--- config.mk ---
export PLATFORM = asap7
export DESIGN_NAME = bound_flasher_monitor
export DESIGN_NICKNAME = d
export VERILOG_FILES = /design/src/rtl/bound_flasher_monitor.sv
export SDC_FILE = /design/constraint.sdc
export NUM_CORES = 1
export LEC_CHECK = 0
export CAP_MARGIN = 0
export CELL_PAD_IN_SITES_DETAIL_PLACEMENT = 1
export CELL_PAD_IN_SITES_GLOBAL_PLACEMENT = 1
export CORE_ASPECT_RATIO = 1.5
export CORE_MARGIN = 1
export CORE_UTILIZATION = 45
export CORNER = TC
export DETAILED_ROUTE_END_ITERATION = 16
export DONT_BUFFER_PORTS = 1
export PLACE_DENSITY_LB_ADDON = 0.1
export SYNTH_ARGS = -nofsm -noshare
export SYNTH_HDL_FRONTEND = slang
export SYNTH_SLANG_ARGS = --single-unit
--- constraint.sdc ---
# times in ps, capacitances in fF
create_clock -name clk -period 1410 [get_ports clk]
set_clock_uncertainty 5 [all_clocks]
set_input_delay 0 -clock clk [delete_from_list [all_inputs] [get_ports clk]]
set_output_delay 0 -clock clk [all_outputs]
set_load 3 [all_outputs]
--- src/rtl/bound_flasher_monitor.sv ---
// Passive checker for the bound flasher LED bar: decodes the thermometer
// level, tracks the flash sequence phase and counts completions and errors.
module bound_flasher_monitor #(
    parameter int CNT_W = 8
) (
    input  logic             clk,
    input  logic             rst_n,
    input  logic [15:0]      led,
    output logic [4:0]       level,
    output logic [2:0]       phase,
    output logic             fall3,
    output logic             cycle_done,
    output logic             err_pulse,
    output logic [1:0]       err_code,
    output logic [CNT_W-1:0] cycle_cnt,
    output logic [CNT_W-1:0] err_cnt
);

    typedef enum logic [2:0] {
        RESYNC, IDLE, RISE1, FALL1, RISE2, FALL2, RISE3, PH7
    } phase_t;

    localparam logic [CNT_W-1:0] CNT_MAX = '1;

    phase_t      st;
    phase_t      nst;
    logic [15:0] led_q;
    logic [4:0]  l_new;
    logic        legal;
    logic        up;
    logic        dn;
    logic        nf3;
    logic        err;
    logic        done;
    logic [1:0]  code;

    // A legal bar is 2^L-1: adding one clears every lit bit.
    always_comb begin
        l_new = '0;
        for (int i = 0; i < 16; i++) l_new = l_new + {4'b0, led_q[i]};
        legal = (led_q & (led_q + 16'd1)) == 16'd0;
        up    = l_new == level + 5'd1;
        dn    = (level != 5'd0) && (l_new == level - 5'd1);
    end

    always_comb begin
        nst  = st;
        nf3  = fall3;
        err  = 1'b0;
        code = 2'b00;
        done = 1'b0;
        if (st == RESYNC) begin
            if (legal && l_new == 5'd0) nst = IDLE;
        end else if (!legal) begin
            err  = 1'b1;
            code = 2'b01;
        end else if (st == IDLE) begin
            if (l_new == 5'd1) begin
                nst = RISE1;
            end else if (l_new != 5'd0) begin
                err  = 1'b1;
                code = 2'b10;
            end
        end else if (!up && !dn) begin
            err  = 1'b1;
            code = 2'b10;
        end else begin
            code = 2'b11;
            case (st)
                RISE1: begin
                    if (up) err = l_new == 5'd7;
                    else if (level == 5'd6) nst = FALL1;
                    else err = 1'b1;
                end
                FALL1: begin
                    if (up) begin
                        if (level == 5'd0) nst = RISE2;
                        else err = 1'b1;
                    end
                end
                RISE2: begin
                    if (up) err = l_new == 5'd12;
                    else if (level == 5'd6) nst = FALL1;
                    else if (level == 5'd11) nst = FALL2;
                    else err = 1'b1;
                end
                FALL2: begin
                    if (up) begin
                        if (level == 5'd5) nst = RISE3;
                        else err = 1'b1;
                    end else if (level == 5'd5) begin
                        nst = FALL1;
                    end
                end
                RISE3: begin
                    if (dn) begin
                        if (level == 5'd6 || level == 5'd11) begin
                            nst = PH7;
                            nf3 = 1'b0;
                        end else if (level == 5'd16) begin
                            nst = PH7;
                            nf3 = 1'b1;
                        end else begin
                            err = 1'b1;
                        end
                    end
                end
                PH7: begin
                    if (fall3) begin
                        if (up) begin
                            err = 1'b1;
                        end else if (l_new == 5'd0) begin
                            nst  = IDLE;
                            done = 1'b1;
                        end
                    end else if (up) begin
                        if (level == 5'd5) nst = RISE3;
                        else err = 1'b1;
                    end else begin
                        err = l_new == 5'd4;
                    end
                end
                default: nst = RESYNC;
            endcase
        end
        if (err) nst = RESYNC;
    end

    always_ff @(posedge clk or negedge rst_n) begin
        if (!rst_n) begin
            led_q      <= '0;
            st         <= RESYNC;
            level      <= '0;
            fall3      <= 1'b0;
            cycle_done <= 1'b0;
            err_pulse  <= 1'b0;
            err_code   <= 2'b00;
            cycle_cnt  <= '0;
            err_cnt    <= '0;
        end else begin
            led_q      <= led;
            st         <= nst;
            fall3      <= (nst == PH7) ? nf3 : 1'b0;
            cycle_done <= done;
            err_pulse  <= err;
            if (legal) level <= l_new;
            if (err) err_code <= code;
            if (done && cycle_cnt != CNT_MAX) cycle_cnt <= cycle_cnt + 1'b1;
            if (err && err_cnt != CNT_MAX) err_cnt <= err_cnt + 1'b1;
        end
    end

    assign phase = st;

endmodule

# Word-level counts from Yosys, hierarchy flattened
# Cells that the tools add are included.
dict set report totals {
  register_bits 45
  in_bits 18
  out_inout_bits 29
  elab_cells 142
}
dict set report op_classes {
  bitwise 1
  n_eq_ne 27
  add_sub_neg 20
  muxes 70
  reduce_logical 15
}
# operator count
set op_table {}
lappend op_table {{two-way mux 3 bit} 24}
lappend op_table {{adder 5 x 1 -> 5 bit} 11}
lappend op_table {{two-way mux 1 bit} 39}
lappend op_table {{equality test 5 x 3 -> 1 bit, second input constant} 4}
lappend op_table {{case mux 3 bit (6 select lines)} 1}
lappend op_table {{adder 16 x 1 -> 16 bit, second input constant} 1}
lappend op_table {{adder 8 x 1 -> 8 bit, second input constant} 2}
lappend op_table {{bitwise AND 16 bit} 1}
lappend op_table {{zero test 16 bit} 1}
lappend op_table {{!= test 8 bit, second input constant} 2}
lappend op_table {{equality test 3 bit, second input constant} 5}
lappend op_table {{equality test 5 x 4 -> 1 bit, second input constant} 2}
lappend op_table {{equality test 5 bit} 2}
lappend op_table {{zero test 5 bit} 2}
lappend op_table {{two-way mux 2 bit} 5}
lappend op_table {{!= test 2 bit, second input constant} 5}
lappend op_table {{nonzero test 5 bit} 2}
lappend op_table {{AND reduction 7 bit} 1}
lappend op_table {{equality test 3 x 2 -> 1 bit, second input constant} 2}
lappend op_table {{case mux 1 bit (6 select lines)} 1}
lappend op_table {{adder 4 x 1 -> 5 bit} 1}
lappend op_table {{adder 5 x 1 -> 5 bit, second input constant} 1}
lappend op_table {{equality test 5 x 1 -> 1 bit, second input constant} 1}
lappend op_table {{equality test 5 bit, second input constant} 1}
lappend op_table {{11 further kinds} 16}

# Longest topological paths before layout
# Gate-level depths: netlist (run 1).
dict set report depth {
  ltp_word 28
  depth_mapped 25
  ltp_nobuf 21
}

# Least setup slack after synthesis (run 1)
# No wires, ideal clock.
dict set report synth_timing {
  path_kind {reg-to-reg}
  start {register led_q[7]}
  end {register cycle_cnt[3]}
  path_stages_with_launch 24
  setup_time_ps 28.1
  slack_ps 452.7
  arrival_time_ps 924.2
  synth_period_minus_slack_ps 957.3
  path_buffers 2
  path_cell_list {DFFASRHQNx1 > FAx1 > INVx1 > FAx1 > INVx1 > FAx1 > INVx1 > FAx1 > AND2x2 > INVx2 > FAx1 > XNOR2x2 > OR3x1 > OA21x2 > OR4x1 > OA211x2 > OAI21x1 > NAND2x1 > OR2x2 > BUFx6f > OR4x1 > BUFx6f > OR4x1 > XNOR2x1}
}
dict set report synth_via {
  elab_chain_cells 19
  elab_cells_between_ends 28
  cone_classes {10 x add/sub; 2 x eq/ne; 8 x mux; 1 x bitwise; 7 x reduce/logical}
}
# element line
set synth_rtl {}
lappend synth_rtl {{start, declared} 27} ;# logic [15:0] led_q;
lappend synth_rtl {{start signal, assigned} 141} ;# led_q <= led;
lappend synth_rtl {{adder 5 x 1 -> 5 bit (*) (9 in a row)} 40} ;# for (int i = 0; i < 16; i++) l_new = l_new + {4'b0, led_q[i]};
lappend synth_rtl {{via l_new[1]} 28} ;# logic [4:0] l_new;
lappend synth_rtl {{zero test 5 bit} 112} ;# end else if (l_new == 5'd0) begin
lappend synth_rtl {{two-way mux 1 bit} 112}
lappend synth_rtl {{two-way mux 1 bit} 110} ;# if (up) begin
lappend synth_rtl {{two-way mux 1 bit} 109} ;# if (fall3) begin
lappend synth_rtl {{two-way mux 1 bit} 69} ;# case (st)
lappend synth_rtl {{two-way mux 1 bit (*)} 64} ;# end else if (!up && !dn) begin
lappend synth_rtl {{two-way mux 1 bit (*)} 57} ;# end else if (st == IDLE) begin
lappend synth_rtl {{two-way mux 1 bit (*)} 54} ;# end else if (!legal) begin
lappend synth_rtl {{two-way mux 1 bit (*)} 52} ;# if (st == RESYNC) begin
lappend synth_rtl {{logical AND 1 bit (*)} 148} ;# if (done && cycle_cnt != CNT_MAX) cycle_cnt <= cycle_cnt + 1'b1;
lappend synth_rtl {{end signal, assigned} 148}
lappend synth_rtl {{end, declared} 15} ;# output logic [CNT_W-1:0] cycle_cnt,
# The timed path passes the listed nets; every way through them passes the cells marked *.
# A chain may end at the register's enable or synchronous reset.

# Final worst setup path (run 1)
dict set report layout_timing {
  start {register led_q[1]}
  end {register err_cnt[2]}
}
dict set report layout_via {
  elab_chain_cells 24
  elab_cells_between_ends 45
  cone_classes {16 x add/sub; 6 x eq/ne; 15 x mux; 1 x bitwise; 7 x reduce/logical}
}
# element line
set layout_rtl {}
lappend layout_rtl {{adder 1 x 1 -> 2 bit (*)} 40}
lappend layout_rtl {{adder 2 x 1 -> 3 bit (*)} 40}
lappend layout_rtl {{adder 3 x 1 -> 4 bit (*)} 40}
lappend layout_rtl {{adder 4 x 1 -> 5 bit (*)} 40}
lappend layout_rtl {{adder 5 x 1 -> 5 bit (*) (11 in a row)} 40}
lappend layout_rtl {{via l_new[1]} 28}
lappend layout_rtl {{equality test 5 x 3 -> 1 bit, or another cell as far along} 120} ;# err = l_new == 5'd4;
lappend layout_rtl {{two-way mux 1 bit, or another cell as far along} 116} ;# end else if (up) begin
lappend layout_rtl {{two-way mux 1 bit, or another cell as far along} 109}
lappend layout_rtl {{case mux 1 bit (6 select lines) / logical AND 1 bit (equally long branches)} {69, 64}}
lappend layout_rtl {{two-way mux 1 bit} 64}
lappend layout_rtl {{two-way mux 1 bit (*)} 57}
lappend layout_rtl {{two-way mux 1 bit (*)} 54}
lappend layout_rtl {{two-way mux 1 bit (*)} 52}
lappend layout_rtl {{logical AND 1 bit (*)} 149} ;# if (err && err_cnt != CNT_MAX) err_cnt <= err_cnt + 1'b1;
lappend layout_rtl {{end signal, assigned} 149}
lappend layout_rtl {{end, declared} 16} ;# output logic [CNT_W-1:0] err_cnt
# Marks and branches as above.

==> qor.yml, run 1 <==
run_status: "finished, violations left"
violations: "hold timing"
dpl-instance-area_sq_um: 53.9
cts_buffer_depth: 2
overflow: 0
drv_slew: 0
routed.top_layer: "M5"
r2r-start: "led_q[1]$_DFF_PN0_"
rsz0062_at_grt: "no"
worst-path-buf-inv: 2
htree_levels: 2
drc: 0
syn2layout_area_growth_pct: 20.9
ys_ff_latch: 45
drt_wl_total_microns: 1520
grt_pass1_vias: 4063
fin_crit_sh: 0.824
io_pins: 47
r2r_cells: 17
synth_cell_type_count: 43
wl_per_cell_microns: 2.51
die-area_sq_um: 161
ir_drop_v: 0.000854
drt-initial-drc-count: 83
arrival_ps: 1201
cts_tree: "built"
end_kind: "flip-flop"
drive_gt1_frac: 0.358
port_buffers: 0
dp_slack_ps: 290
yosysSeqAreaShare: 0.334
fin_tns_setup_ps: 0
cts-root-buf: "BUFx4"
num-fill-cells: 834
die_h_microns: 15.1
via_count: 4321
p_total_uw: 208
fmax_mhz: 860
power.static_leakage_nw: 42.4
path_delay_family: "adder cells"
drtPass1Iterations: 4
rows: 48
insertion_delay_ps: 60
crit_required_ps: 1449
clkTransAtPathRegs_ps: 30
start_util: 0.457
reg2reg_to: "err_cnt[2]$_DFFE_PN0P_"
core_sq_um: 112
yosysTopAreaCell: "DFFASRHQNx1"
fin_crit_ps: 1162
cts_made_buffers: 5
grt_max_degree: 46
layout_setup_ws_ps: 248
r2r_slack_ps: 248
worst_pin_slew_ps: 210
cts.sinks: 45
async_flop_share: 1.00
critical_path_class: "reg2reg"
instances_no_fill: 605
synth_top_area_frac: 0.334
crit_fanout: 14
wl_m4_microns: 136
hold_path.class: "in2async"
grt_pass1_wl_microns: 2330
synthFlopType: "DFFASRHQNx1"
antennaDiodeCount: 0
max_cap_viol_count: 0
crit_path_frequent_cell: "FAx1"
m3WireLength_microns: 852
synth.avg_cell_area_sq_um: 0.134
setup_viol: 0
worst_path_max_delay_cell: "FAx1"
synthCells: 383
ant_nets: 0
power_density_nw_per_um2: 3370
final_nets: 535
syn_area_sq_um: 51.1
cp-start-kind: "flip-flop"
finish.instance_area_sq_um: 61.8
synth-warning-count: 1
cts-resized-gates: 0
synth.area.top_cells: "DFFASRHQNx1 (33%), XNOR2x2 (6.3%), INVx1 (4.6%)"
hold_ws_ps: -0.962
critPathMaxStageDelay_ps: 197
crit_chain: "INVx1 > FAx1 > FAx1 > INVx1 > FAx1 > FAx1 > FAx1 > XNOR2x2 > OR3x1 > OA21x2 > OR2x2 > OR4x1 > OA211x2 > OA211x2 > AO31x2 > OR4x1 > XNOR2x2"
vias_per_cell: 7.14
dieWidth_microns: 10.7
hold_viol_final: 2
dp_hpwl_microns: 892
grt_usage: 0.117
routabilityCongestion: 0.596
final_util: 0.552
slew_headroom: 0.344
wl_m2_microns: 486
placed_cells: 503
[layout by cell type, fill, tap and decap left out, drive strengths merged, types with 4 or more instances in the layout]
master and instances:
OR4 21, OA21 16, FA 9, OR5 6
NOR2 18, OA211 9, INV 59, AND5 6
AO221 6, AND2 12, AO21 16, OR2 9
AND3 18, BUF 100, AND4 5, TIEHI 45
OAI21 10, DFFASRHQN 45, NAND2 18, OR3 27
XNOR2 27, AO32 4
[cells by family after synthesis]
family          after synthesis  synth area share
compound gates               74             0.168
xor+xnor                     29            0.0929
fa+ha+maj                    12            0.0436
buf+inv                      78            0.0906
flops                        45             0.334
other cells                   1          0.000855
simple gates                144             0.270
[state kept, by name, summed over array words and instances, names as in the netlist]
register,flops
led_q,16
fall3,1
phase,3
err_pulse,1
err_cnt,8
err_code,2
level,5
cycle_done,1
cycle_cnt,8
[worst min-delay path: stages]
cell and delay [ps]:
BUFx2 14, BUFx2 16, BUFx2 79
[where the power goes]
part | internal [mW] | switching, mW | total [mW]
sequential | 0.0335 | 0.00747 | 0.0409
combinational | 0.0634 | 0.0793 | 0.143
clock | 0.0103 | 0.0144 | 0.0247
total | 0.107 | 0.101 | 0.208
[worst max-delay path by stage]
stage / endpoint / cells past startpoint / startpoint
after floorplan: cycle_cnt[3]$_DFFE_PN0P_ / 23 / led_q[7]$_DFF_PN0_
after CTS: err_cnt[2]$_DFFE_PN0P_ / 17 / led_q[1]$_DFF_PN0_
final: err_cnt[2]$_DFFE_PN0P_ / 17 / led_q[1]$_DFF_PN0_
after global placement: err_cnt[3]$_DFFE_PN0P_ / 17 / led_q[13]$_DFF_PN0_
after global routing: err_cnt[3]$_DFFE_PN0P_ / 17 / led_q[1]$_DFF_PN0_
after detailed placement: err_cnt[3]$_DFFE_PN0P_ / 17 / led_q[1]$_DFF_PN0_
[cell type report]
| class | instances | area [sq um] | area share |
|---|---|---|---|
| Clock buffer | 6 | 0.714 | 0.0116 |
| Sequential cell | 45 | 17.1 | 0.276 |
| Tap cell | 96 | 2.80 | 0.0453 |
| Multi-Input combinational cell | 259 | 29.4 | 0.476 |
| Tie cell | 45 | 1.97 | 0.0318 |
| Inverter | 58 | 2.64 | 0.0427 |
| Clock inverter | 2 | 0.394 | 0.00637 |
| Timing Repair Buffer | 94 | 6.85 | 0.111 |
[per-layer routing]
| metal | vias to the layer above | global-route usage |
|---|---|---|
| M7 | - | 0 |
| M6 | 0 | 0 |
| M1 | 1505 | - |
| M2 | 2454 | 0.232 |
| M5 | 0 | 0.0278 |
| M3 | 327 | 0.272 |
| M4 | 35 | 0.0284 |
[synth_stat cells (all sizes together), types with 4 or more instances]
master and count:
INV 58, DFFASRHQN 45, OR3 27, XNOR2 27
OR4 21, BUF 20, AND3 18, NAND2 18
NOR2 18, AO21 16, OA21 16, AND2 12
OAI21 10, FA 9, OA211 9, OR2 9
AND5 6, AO221 6, OR5 6, AND4 5
AO32 4
[what timing repair did]
item | 4_1_cts | 5_1_grt
setup buffers | 0 | 0
endpoints found under the hold margin | 61 | 2
hold buffers | 92 | 2
Note: power is estimated with default switching activity, not from simulation.
==> run 2, diff against run 1 <==
clock period = 1140 ps   (was 1410 ps; I/O delays follow)
==> run 2 against run 1 <==
The run now ends clean. First-iteration DRC count grew 43%. Non-clock buffer count grew 1. Largest power group unchanged. Critical endpoint unchanged. Sequential power grew 24%. Flip-flop and latch count is the same. Fmax grew 9.3%. Cell count grew 0.17%.
==> qor.yml, run 2 (synthesis gave the netlist of run 1 again) <==
regMostFlops: "led_q"
via_count: 4211
drt-initial-drc-count: 119
ant_nets: 0
max_cap_viol_count: 0
fmax_mhz: 940
die_h_microns: 15.1
grt_pass1_wl_microns: 2260
wl_m2_microns: 462
seq_power_share: 0.196
fin_crit_sh: 0.933
m3WireLength_microns: 822
crit_chain: "INVx1 > FAx1 > FAx1 > INVx1 > FAx1 > FAx1 > FAx1 > BUFx3 > INVx5 > OR5x1 > XNOR2x1 > OR2x2 > OR4x1 > OA211x2 > OA211x2 > AO31x2 > OR4x1 > XNOR2x2"
comb_power_share: 0.699
critPathMaxStageDelay_ps: 164
final_nets: 536
postCtsSetupBuffers: 0
overflow: 0
rows: 48
rsz0062_at_grt: "no"
wl_m4_microns: 127
drt_wl_total_microns: 1460
arrival_ps: 1102
slew_headroom: 0.373
antennaDiodeCount: 0
crit_required_ps: 1178
die-area_sq_um: 161
fin_crit_ps: 1064
htree_levels: 2
cts_tree: "built"
wl_per_cell_microns: 2.41
grt_max_degree: 46
intPower_uw: 132
worst-path-buf-inv: 4
power_density_nw_per_um2: 4200
start_util: 0.457
power.static_leakage_nw: 42.2
routabilityCongestion: 0.591
syn2layout_area_growth_pct: 20.4
routed.top_layer: "M5"
cts.sinks: 45
fin_tns_setup_ps: 0
insertion_delay_ps: 60
hold_ws_ps: 0.696
dieWidth_microns: 10.7
mostFrequentLayoutCells: "BUFx2 (94), INVx1 (54), DFFASRHQNx1 (45), TIEHIx1 (45), OR3x1 (27)"
port_buffers: 0
drv_slew: 0
crit_fanout: 14
setup_viol: 0
switching_share: 0.489
hold_viol_final: 0
final_common_cell: "BUFx2"
finish.instance_area_sq_um: 61.6
ir_drop_v: 0.000915
clkTransAtPathRegs_ps: 30
cts_made_buffers: 5
crit_path_frequent_cell: "FAx1"
end_kind: "flip-flop"
run_status: "complete, no violations"
cts-root-buf: "BUFx4"
critical_path_class: "reg2reg"
dpl-instance-area_sq_um: 54.0
path_delay_family: "adder cells"
clkPwrFrac: 0.105
largest_reg_flops: 16
instances_no_fill: 606
regArea_sq_um: 17.1
core_sq_um: 112
drive_gt1_frac: 0.359
drc: 0
vias_per_cell: 6.95
cp-start-kind: "flip-flop"
multiInputGateArea_sq_um: 29.4
largestRegisters: "led_q x16, cycle_cnt x8, err_cnt x8"
placed_cells: 505
hold_path.class: "in2reg"
grt_pass1_vias: 4044
io_pins: 47
worst_path_max_delay_cell: "FAx1"
drtPass1Iterations: 4
cts_buffer_depth: 2
num-fill-cells: 834
dp_hpwl_microns: 908
p_total_uw: 259
grt_usage: 0.113
worst_pin_slew_ps: 201
power_switching_uw: 127
==> run 2: power by group through the flow <==
stage / Clock, mW / Sequential, mW / Combinational (mW)
after floorplan: 0 / 0.0466 / 0.161
after CTS: 0.0270 / 0.0505 / 0.179
after global routing: 0.0286 / 0.0512 / 0.188
after global placement: 0 / 0.0515 / 0.171
after detailed placement: 0 / 0.0515 / 0.173
final: 0.0272 / 0.0506 / 0.181
==> run 2: final timing paths <==
| path | endpoint | slack, ps | from | depth (start not counted) |
|---|---|---|---|---|
| min reg2reg | err_code[1]$_DFFE_PN0P_ | 51 | err_code[1]$_DFFE_PN0P_ | 1 |
| min in group asynchronous | err_code[0]$_DFFE_PN0P_ | 2 | rst_n | 3 |
| min | led_q[11]$_DFF_PN0_ | 0.7 | led[11] | 5 |
| max | err_cnt[2]$_DFFE_PN0P_ | 76 | led_q[1]$_DFF_PN0_ | 18 |
| max in group asynchronous | level[0]$_DFFE_PN0P_ | 1085 | rst_n | 3 |
| max reg2reg | err_cnt[2]$_DFFE_PN0P_ | 76 | led_q[1]$_DFF_PN0_ | 18 |
==> run 2: area by class of cell <==
cell class | instances | area share
tie | 45 | 0.0320
inverter | 58 | 0.0429
tap | 96 | 0.0455
multi-input combinational | 259 | 0.478
timing repair buffer | 95 | 0.113
sequential | 45 | 0.277
clock inverter | 2 | 0.00284
clock buffer | 6 | 0.00947
==> run 2: routing by layer <==
metal / vias up / GRT usage
M7: - / 0
M6: 0 / 0
M5: 0 / 0.0243
M4: 46 / 0.0310
M3: 267 / 0.263
M2: 2394 / 0.222
M1: 1504 / -
==> run 2: per-stage QoR <==
step                       util  setup WS [ps]
after floorplan               -            183
after global placement    0.483            118
after detailed placement  0.483            101
after CTS                 0.549           98.7
after global routing      0.550           47.7
final                     0.550           76.2
==> run 2: worst reg2reg max path, stage delays in order (launching register included) <==
cell and delay [ps]:
DFFASRHQNx1 72, INVx1 22, FAx1 109, FAx1 95, INVx1 25, FAx1 32
FAx1 164, FAx1 47, BUFx3 39, INVx5 15, OR5x1 74, XNOR2x1 40
OR2x2 32, OR4x1 70, OA211x2 49, OA211x2 39, AO31x2 39, OR4x1 50
XNOR2x2 30
==> run 2: timing repair <==
item,4_1_cts,5_1_grt
gates resized for setup,0,0
hold buffers,92,1
hold endpoints to repair,61,1
==> run 3, diff against run 2 <==
CORE_UTILIZATION = 51   (was 45)
==> run 3 against run 2 <==
The run now ends with hold timing unresolved. Count of clock-buffer cells in the layout is 1 lower. First-iteration DRC count up 1.7%. Worst setup slack got worse by 19 ps. Combinational power about the same. Cell area grew 0.73%. Cell count decreased by 0.17%. Flip-flop and latch count unchanged. Critical path depth stayed put. Clock power up 5%. Non-clock buffer count rose by 5. Critical endpoint is now err_cnt[3]$_DFFE_PN0P_. Largest cell class unchanged.
==> qor.yml, run 3 (synthesis gave the netlist of run 1 again) <==
drive_gt1_frac: 0.365
largestRegisters: "led_q x16, cycle_cnt x8, err_cnt x8"
final_util: 0.630
hold_viol_final: 6
final_common_cell: "BUFx2"
run_status: "finished, violations left"
core_sq_um: 98.4
drc: 0
insertion_delay_ps: 61
overflow: 0
worst_path_max_delay_cell: "FAx1"
cts-root-buf: "BUFx4"
start_util: 0.520
end_kind: "flip-flop"
port_buffers: 0
crit_fanout: 14
drt_wl_total_microns: 1630
violations: "hold timing"
fin_crit_sh: 0.950
drv_slew: 0
critical_path_class: "reg2reg"
ant_nets: 0
dieWidth_microns: 10.2
clkTransAtPathRegs_ps: 31
die_h_microns: 14.3
antennaDiodeCount: 0
crit_path_frequent_cell: "FAx1"
cts.sinks: 45
io_pins: 47
arrival_ps: 1119
grt_max_degree: 46
htree_levels: 2
routabilityCongestion: 0.589
crit_required_ps: 1176
wl_per_cell_microns: 2.70
cts_buffer_depth: 2
worst_pin_slew_ps: 220
drtPass1Iterations: 4
grt_pass1_vias: 4249
setup_viol: 0
regMostFlops: "led_q"
hold_path.class: "in2async"
grt_usage: 0.141
cts_made_buffers: 5
cp-start-kind: "flip-flop"
num-fill-cells: 767
crit_chain: "INVx1 > FAx1 > FAx1 > INVx1 > FAx1 > FAx1 > FAx1 > BUFx3 > INVx5 > OR5x1 > XNOR2x1 > OR2x2 > OR4x1 > OA211x2 > OA211x2 > AO31x2 > OR5x1 > XNOR2x1"
hold_ws_ps: -4.14
path_delay_family: "adder cells"
slew_headroom: 0.313
fin_crit_ps: 1083
multiInputGateArea_sq_um: 29.4
worst-path-stages: 18
drt-initial-drc-count: 121
p_total_uw: 263
fin_tns_setup_ps: 0
max_cap_viol_count: 0
ir_drop_v: 0.00126
die-area_sq_um: 145
grt_pass1_wl_microns: 2480
worst-path-buf-inv: 4
r2r_cells: 18
rsz0062_at_grt: "no"
fmax_mhz: 923
syn2layout_area_growth_pct: 21.3
regArea_sq_um: 17.1
vias_per_cell: 7.45
final_nets: 541
power.static_leakage_nw: 42.7
dp_hpwl_microns: 914
reg2reg_to: "err_cnt[3]$_DFFE_PN0P_"
r2r_slack_ps: 57
cts_tree: "built"
power_density_nw_per_um2: 4250
largest_reg_flops: 16
r2r-start: "led_q[1]$_DFF_PN0_"
mostFrequentLayoutCells: "BUFx2 (98), INVx1 (54), DFFASRHQNx1 (45), TIEHIx1 (45), OR3x1 (27)"
critPathMaxStageDelay_ps: 170
rows: 45
via_count: 4506
-- run 3: layout make-up --
class	instances	share of cell area
multi-input combinational	259	0.474
sequential	45	0.275
timing repair buffer	100	0.118
inverter	58	0.0425
tap	90	0.0423
tie	45	0.0317
clock buffer	5	0.00823
clock inverter	3	0.00823
-- run 3: worst min-delay path, cell delays in order --
cell,delay (ps)
BUFx2,14
BUFx2,16
BUFx2,79
-- run 3: where the power goes --
group          internal (mW)  switching [mW]
logic                 0.0811           0.103
registers             0.0414         0.00969
clock network        0.00969          0.0188
total                  0.132           0.131
-- run 3: worst max path at each step --
stage	from	endpoint
after global placement	led_q[13]$_DFF_PN0_	err_cnt[3]$_DFFE_PN0P_
after detailed placement	led_q[1]$_DFF_PN0_	err_cnt[3]$_DFFE_PN0P_
final	led_q[1]$_DFF_PN0_	err_cnt[3]$_DFFE_PN0P_
after global routing	led_q[1]$_DFF_PN0_	err_cnt[3]$_DFFE_PN0P_
after floorplan	led_q[7]$_DFF_PN0_	cycle_cnt[3]$_DFFE_PN0P_
after CTS	led_q[1]$_DFF_PN0_	err_cnt[3]$_DFFE_PN0P_
-- run 3: routing by layer --
layer / global-route usage / wire length, microns
M7: 0 / 0
M6: 0 / 0
M5: 0.0459 / 68
M4: 0.0382 / 170
M3: 0.335 / 950
M2: 0.254 / 444
-- run 3: per-stage QoR --
stage / setup slack [ps] / cell area (sq um) / instances
after global routing: 42.6 / 62.0 / 605
after floorplan: 183 / 53.1 / 427
final: 56.9 / 62.0 / 605
after detailed placement: 105 / 53.9 / 499
after CTS: 104 / 62.0 / 605
after global placement: 124 / 53.9 / 499
-- run 3: repair_timing --
action	4_1_cts	5_1_grt
hold endpoints to repair	61	0
setup buffers	0	0
hold buffers	98	0
resized for setup	0	0
